<file path="config.mk">
export PLATFORM = asap7
export DESIGN_NAME = obi_outstanding_limiter
export DESIGN_NICKNAME = d
export VERILOG_FILES = /design/src/rtl/obi_outstanding_limiter_pkg.sv /design/src/rtl/obi_outstanding_limiter_id_fifo.sv /design/src/rtl/obi_outstanding_limiter.sv
export SDC_FILE = /design/constraint.sdc
export NUM_CORES = 1
export LEC_CHECK = 0
export BUFFER_PORTS_ARGS = -buffer_cell BUFx2_ASAP7_75t_R
export CAP_MARGIN = 30
export CORE_ASPECT_RATIO = 2
export CORE_UTILIZATION = 52
export CORNER = TC
export DETAILED_ROUTE_END_ITERATION = 7
export PLACE_DENSITY = 0.88
export SLEW_MARGIN = 20
export SYNTH_ARGS = -nofsm -noshare
export SYNTH_HDL_FRONTEND = slang
export SYNTH_SLANG_ARGS = --single-unit
</file>
<file path="constraint.sdc">
# times in ps, capacitances in fF
create_clock -name clk -period 930 [get_ports clk]
set_input_delay 46.5 -clock clk [delete_from_list [all_inputs] [get_ports clk]]
set_output_delay 46.5 -clock clk [all_outputs]
set_load 1 [all_outputs]
</file>
<file path="src/rtl/obi_outstanding_limiter_pkg.sv">
// Shared types and helpers for the OBI outstanding-transaction limiter.
//   obi_limiter_status_t : snapshot of the limiter status outputs
//   cnt_width()          : width of a counter that can hold 0..max_trans
package obi_outstanding_limiter_pkg;

    // Wide enough for any practical MaxTrans; users slice down to cnt_width().
    localparam int unsigned CNT_W_MAX = 16;

    typedef struct packed {
        logic [CNT_W_MAX-1:0] outstanding;
        logic                 busy;
        logic                 id_err;
        logic                 unexpected_rsp;
        logic                 sticky_err;
    } obi_limiter_status_t;

    function automatic int unsigned cnt_width(input int unsigned max_trans);
        return $clog2(max_trans + 1);
    endfunction

endpackage

</file>
<file path="src/rtl/obi_outstanding_limiter_id_fifo.sv">
// Plain ring-buffer FIFO holding the IDs of granted requests in issue order.
// Ports:
//   clk, rst_n      clock, asynchronous active-high reset
//   push, data_in   write side
//   pop             read side (advances head)
//   head            oldest entry (valid when !empty)
//   empty, full     occupancy flags
module obi_outstanding_limiter_id_fifo #(
    parameter int unsigned Depth = 8,
    parameter int unsigned Width = 8
) (
    input  logic             clk,
    input  logic             rst_n,
    input  logic             push,
    input  logic [Width-1:0] data_in,
    input  logic             pop,
    output logic [Width-1:0] head,
    output logic             empty,
    output logic             full
);
    localparam int unsigned PtrW = (Depth > 1) ? $clog2(Depth) : 1;
    localparam int unsigned CntW = $clog2(Depth + 1);

    logic [Width-1:0] mem [Depth];
    logic [PtrW-1:0]  wr_ptr, rd_ptr;
    logic [CntW-1:0]  count;
    logic             do_push, do_pop;

    function automatic logic [PtrW-1:0] next_ptr(input logic [PtrW-1:0] p);
        return (p == PtrW'(Depth - 1)) ? '0 : p + 1'b1;
    endfunction

    assign empty   = (count == '0);
    assign full    = (count == CntW'(Depth));
    assign do_pop  = pop && !empty;
    // A pop in the same cycle frees the slot the push needs.
    assign do_push = push && (!full || do_pop);
    assign head    = mem[rd_ptr];

    always_ff @(posedge clk) begin
        if (do_push) mem[wr_ptr] <= data_in;
    end

    always_ff @(posedge clk or posedge rst_n) begin
        if (rst_n) begin
            wr_ptr <= '0;
            rd_ptr <= '0;
            count  <= '0;
        end else begin
            if (do_push) wr_ptr <= next_ptr(wr_ptr);
            if (do_pop)  rd_ptr <= next_ptr(rd_ptr);
            case ({do_push, do_pop})
                2'b10:   count <= count + 1'b1;
                2'b01:   count <= count - 1'b1;
                default: count <= count;
            endcase
        end
    end

endmodule

</file>
<file path="src/rtl/obi_outstanding_limiter.sv">
// Single-channel OBI stage that caps in-flight transactions at MaxTrans and
// checks that in-order responses carry the ID of the oldest granted request.
// Ports:
//   clk, rst_n, clear_i          clock, async active-high reset, sticky clear
//   sbr_*                        upstream (manager-facing) OBI port
//   mgr_*                        downstream (subordinate-facing) OBI port
//   outstanding_o, busy_o        in-flight count and count != 0
//   id_err_o, unexpected_rsp_o   one-cycle pulses after the offending response
//   sticky_err_o                 OR of all pulses since reset/clear
module obi_outstanding_limiter
    import obi_outstanding_limiter_pkg::*;
#(
    parameter int unsigned AddrWidth = 32,
    parameter int unsigned DataWidth = 32,
    parameter int unsigned IdWidth   = 8,
    parameter int unsigned MaxTrans  = 8,
    parameter int unsigned UseRReady = 0
) (
    input  logic                             clk,
    input  logic                             rst_n,
    input  logic                             clear_i,
    input  logic                             sbr_req_i,
    output logic                             sbr_gnt_o,
    input  logic [AddrWidth-1:0]             sbr_addr_i,
    input  logic                             sbr_we_i,
    input  logic [DataWidth/8-1:0]           sbr_be_i,
    input  logic [DataWidth-1:0]             sbr_wdata_i,
    input  logic [IdWidth-1:0]               sbr_aid_i,
    output logic                             sbr_rvalid_o,
    input  logic                             sbr_rready_i,
    output logic [DataWidth-1:0]             sbr_rdata_o,
    output logic [IdWidth-1:0]               sbr_rid_o,
    output logic                             sbr_err_o,
    output logic                             mgr_req_o,
    input  logic                             mgr_gnt_i,
    output logic [AddrWidth-1:0]             mgr_addr_o,
    output logic                             mgr_we_o,
    output logic [DataWidth/8-1:0]           mgr_be_o,
    output logic [DataWidth-1:0]             mgr_wdata_o,
    output logic [IdWidth-1:0]               mgr_aid_o,
    input  logic                             mgr_rvalid_i,
    output logic                             mgr_rready_o,
    input  logic [DataWidth-1:0]             mgr_rdata_i,
    input  logic [IdWidth-1:0]               mgr_rid_i,
    input  logic                             mgr_err_i,
    output logic [cnt_width(MaxTrans)-1:0]   outstanding_o,
    output logic                             busy_o,
    output logic                             id_err_o,
    output logic                             unexpected_rsp_o,
    output logic                             sticky_err_o
);
    localparam int unsigned     CntW   = cnt_width(MaxTrans);
    localparam logic [CntW-1:0] CntMax = CntW'(MaxTrans);

    logic [CntW-1:0]    cnt;
    logic               space, a_hs, r_hs, rsp_ok, rsp_unexp, id_mismatch;
    logic               id_err_q, unexp_q, sticky_q;
    logic [IdWidth-1:0] fifo_head;
    logic               fifo_empty, fifo_full;

    // Admission uses only the registered count: a response retiring this
    // cycle does not open a slot until the next one. The reset term forces
    // req/gnt low the instant reset asserts, not at the next edge.
    assign space     = (cnt < CntMax);
    assign mgr_req_o = sbr_req_i && space && !rst_n;
    assign sbr_gnt_o = mgr_gnt_i && space && !rst_n;
    assign a_hs      = mgr_req_o && mgr_gnt_i;

    assign mgr_addr_o  = sbr_addr_i;
    assign mgr_we_o    = sbr_we_i;
    assign mgr_be_o    = sbr_be_i;
    assign mgr_wdata_o = sbr_wdata_i;
    assign mgr_aid_o   = sbr_aid_i;

    assign sbr_rvalid_o = mgr_rvalid_i;
    assign sbr_rdata_o  = mgr_rdata_i;
    assign sbr_rid_o    = mgr_rid_i;
    assign sbr_err_o    = mgr_err_i;
    assign mgr_rready_o = sbr_rready_i;

    assign r_hs        = mgr_rvalid_i && ((UseRReady != 0) ? sbr_rready_i : 1'b1);
    // A response with nothing tracked is never matched, even if a request is
    // being granted in the same cycle.
    assign rsp_ok      = r_hs && (cnt != '0);
    assign rsp_unexp   = r_hs && (cnt == '0);
    assign id_mismatch = rsp_ok && (fifo_head != mgr_rid_i);

    obi_outstanding_limiter_id_fifo #(
        .Depth (MaxTrans),
        .Width (IdWidth)
    ) i_id_fifo (
        .clk     (clk),
        .rst_n   (rst_n),
        .push    (a_hs),
        .data_in (sbr_aid_i),
        .pop     (rsp_ok),
        .head    (fifo_head),
        .empty   (fifo_empty),
        .full    (fifo_full)
    );

    always_ff @(posedge clk or posedge rst_n) begin
        if (rst_n) begin
            cnt      <= '0;
            id_err_q <= 1'b0;
            unexp_q  <= 1'b0;
            sticky_q <= 1'b0;
        end else begin
            case ({a_hs, rsp_ok})
                2'b10:   cnt <= cnt + 1'b1;
                2'b01:   cnt <= cnt - 1'b1;
                default: cnt <= cnt;
            endcase
            id_err_q <= id_mismatch;
            unexp_q  <= rsp_unexp;
            // A fresh error outranks a simultaneous clear.
            if (id_mismatch || rsp_unexp) sticky_q <= 1'b1;
            else if (clear_i)             sticky_q <= 1'b0;
        end
    end

    assign outstanding_o    = cnt;
    assign busy_o           = (cnt != '0);
    assign id_err_o         = id_err_q;
    assign unexpected_rsp_o = unexp_q;
    assign sticky_err_o     = sticky_q;

`ifndef SYNTHESIS
    // The ID FIFO and the counter track the same thing and must agree.
    assert property (@(posedge clk) disable iff (rst_n) fifo_full == (cnt == CntMax));
    assert property (@(posedge clk) disable iff (rst_n) fifo_empty == (cnt == '0));
`endif

endmodule

</file>
==> flow_summary.ini <==
[synth]
seq_area_frac_synth = 0.374
syn_area_sq_um = 67.1
syn_area_per_cell_sq_um = 0.121
yosysWarnings = 1
syn-instance-count = 555
ys_dominant_reg_cell = DFFHQNx1
yosysUniqueCellTypes = 30
async_flop_share = 0.210
ys_ff_latch = 81

[power]
power_leakage_nw = 53.6
total_power_uw = 508
vdd_drop_max_uv = 1570
power_density_nw_per_um2 = 7720

[run_status]
status = finished, final reports clean

[placement]
postPlaceCellArea_sq_um = 63.9
placed_cells = 596
io_buffers = 48
place.gp.congestion = 0.565
hpwl_um = 966

[clock_tree]
ctsHtreeMaxLevel = 3
path_clk_slew_ps = 27
cts_tree = built
cts_made_buffers = 9
cts_max_path_buffers = 2
cts.sinks = 81
insertion_delay_ps = 66
cts_post_setup_buffers_inserted = 0
cts_root_buf = BUFx4

[floorplan]
core_area_sq_um = 127
die_area_sq_um = 181
rows = 59
die_x_um = 10.0
dieHeight_um = 18.1
start_util = 0.527
ios = 255

[layout]
drive_above_1_share = 0.408
final_nets = 617
finalInstanceArea_sq_um = 65.9
regArea_sq_um = 25.1
most-common-layout-cells = NAND2x1 (92), OA21x2 (72), DFFHQNx1 (64)
fillCellCount = 618
final_cells = 613
final_common_cell = NAND2x1
multi_input_area_sq_um = 29.0
antenna_cells = 0
area_delta_synth_final_pct = -1.80

[detailed_routing]
ant_nets = 0
drt-total-wl_mm = 1.27
initialDrtViolationCount = 130
vias = 4135
firstDrtPassIters = 4
dr_wl_m3_um = 705
vias_per_cell = 6.75
top_layer = M6
wl_m2_um = 367
drc = 0
post_drt_wl_per_cell_um = 2.07
route.m4.wl_um = 109

[timing]
slew_viol_final = 0
fin_crit_sh = 0.454
setup_viol = 0
relSlewSlack = 0.498
rsz0062_at_grt = no
min_period_ps = 422
worstMarginPinSlew_ps = 161
clock_skew_ps = 4.02
hold_viol = 0
fin_tns_setup_ps = 0
max_freq_mhz = 2370

[critical_path]
cp_max_fo = 15
arrival_ps = 482
start_kind = register
endpoint_kind = register
worst-setup-path-type = register to register
crit_required_ps = 990

[global_routing]
grt_remaining_overflow = 0
grt_usage = 0.0872
grt_pass1_wl_mm = 1.94
grt_pass1_vias = 3874
grt_max_degree = 44

[worst_hold_path]
holdCritPathClass = input port to register

[flow_run]
max-cap-violations = 0
==> logic make-up after synthesis <==
group,after synthesis,share of synthesized area
simple gates,143,0.192
flops,81,0.374
fa+ha+maj,2,0.00609
compound gates,123,0.191
other cells,1,0.000652
buf+inv,187,0.193
xor+xnor,18,0.0430
==> cell type report <==
cell class | count | area share
multi-input combinational | 286 | 0.440
clock inverter | 5 | 0.00664
tap | 118 | 0.0522
sequential | 81 | 0.381
tie | 17 | 0.0113
timing repair buffer | 50 | 0.0556
clock buffer | 11 | 0.0217
inverter | 45 | 0.0312
==> through the flow <==
stage / hold slack (ps) / utilization / setup slack (ps)
floorplan: 44.0 / - / 579
global placement: 65.1 / 0.502 / 522
detailed placement: 65.1 / 0.502 / 515
CTS: 6.45 / 0.517 / 509
global route: 5.60 / 0.517 / 496
finish: 6.71 / 0.517 / 508
==> sequential cells by signal, summed over array words and instances, names as in the netlist <==
signal            flops
i_id_fifo.wr_ptr      3
unexpected_rsp_o      1
i_id_fifo.count       4
i_id_fifo.rd_ptr      3
id_err_o              1
outstanding_o         4
sticky_err_o          1
i_id_fifo.mem        64
==> critical path: stages (launching register included) <==
cell         delay, ps
DFFASRHQNx1        122
INVx2               45
AND2x4              34
OA211x2             36
OR4x1               35
XOR2x2              28
OR4x1               38
OR5x1               42
AO221x1             31
==> timing repair <==
action | in CTS | in global routing
hold buffers | 1 | 0
hold endpoints to repair | 17 | 0
gates resized for setup | 0 | 0
==> synth_stat cells (all sizes together) (7+ instances only) <==
| cell | instances | share of area |
|---|---|---|
| XNOR2 | 11 | 0.026 |
| OA21 | 72 | 0.11 |
| OR4 | 8 | 0.012 |
| XOR2 | 7 | 0.017 |
| INV | 45 | 0.031 |
| BUF | 142 | 0.16 |
| OA211 | 25 | 0.043 |
| AO21 | 22 | 0.029 |
| DFFASRHQN | 17 | 0.096 |
| NAND2 | 92 | 0.12 |
| OR3 | 9 | 0.012 |
| DFFHQN | 64 | 0.28 |
| AND2 | 12 | 0.017 |
==> where the power goes <==
group	switching (mW)	internal [mW]
clock network	0.0382	0.0319
logic	0.0925	0.129
registers	0.0406	0.176
total	0.171	0.337
==> path summary, 6_finish.rpt <==
path                                                 startpoint                        endpoint  slack (ps)  depth (start not counted)
worst max-delay path            i_id_fifo.rd_ptr[1]$_DFFE_PP0P_        sticky_err_o$_DFFE_PP0P_         508                          8
worst min-delay path                               mgr_rvalid_i      unexpected_rsp_o$_DFF_PP0_           7                          2
worst max register to register  i_id_fifo.rd_ptr[1]$_DFFE_PP0P_        sticky_err_o$_DFFE_PP0P_         508                          8
worst min register to register    i_id_fifo.mem[2][4]$_DFFE_PP_   i_id_fifo.mem[2][4]$_DFFE_PP_          65                          2
max in group asynchronous                                 rst_n  i_id_fifo.count[3]$_DFFE_PP0P_         894                          3
min in group asynchronous                                 rst_n      unexpected_rsp_o$_DFF_PP0_          10                          3
==> layer usage <==
layer,vias to the layer above,GRT usage
M7,-,0
M6,0,0.00499
M5,32,0.0462
M4,167,0.0211
M3,274,0.202
M2,2137,0.149
M1,1525,-
Power figures use the tool's default switching activity.
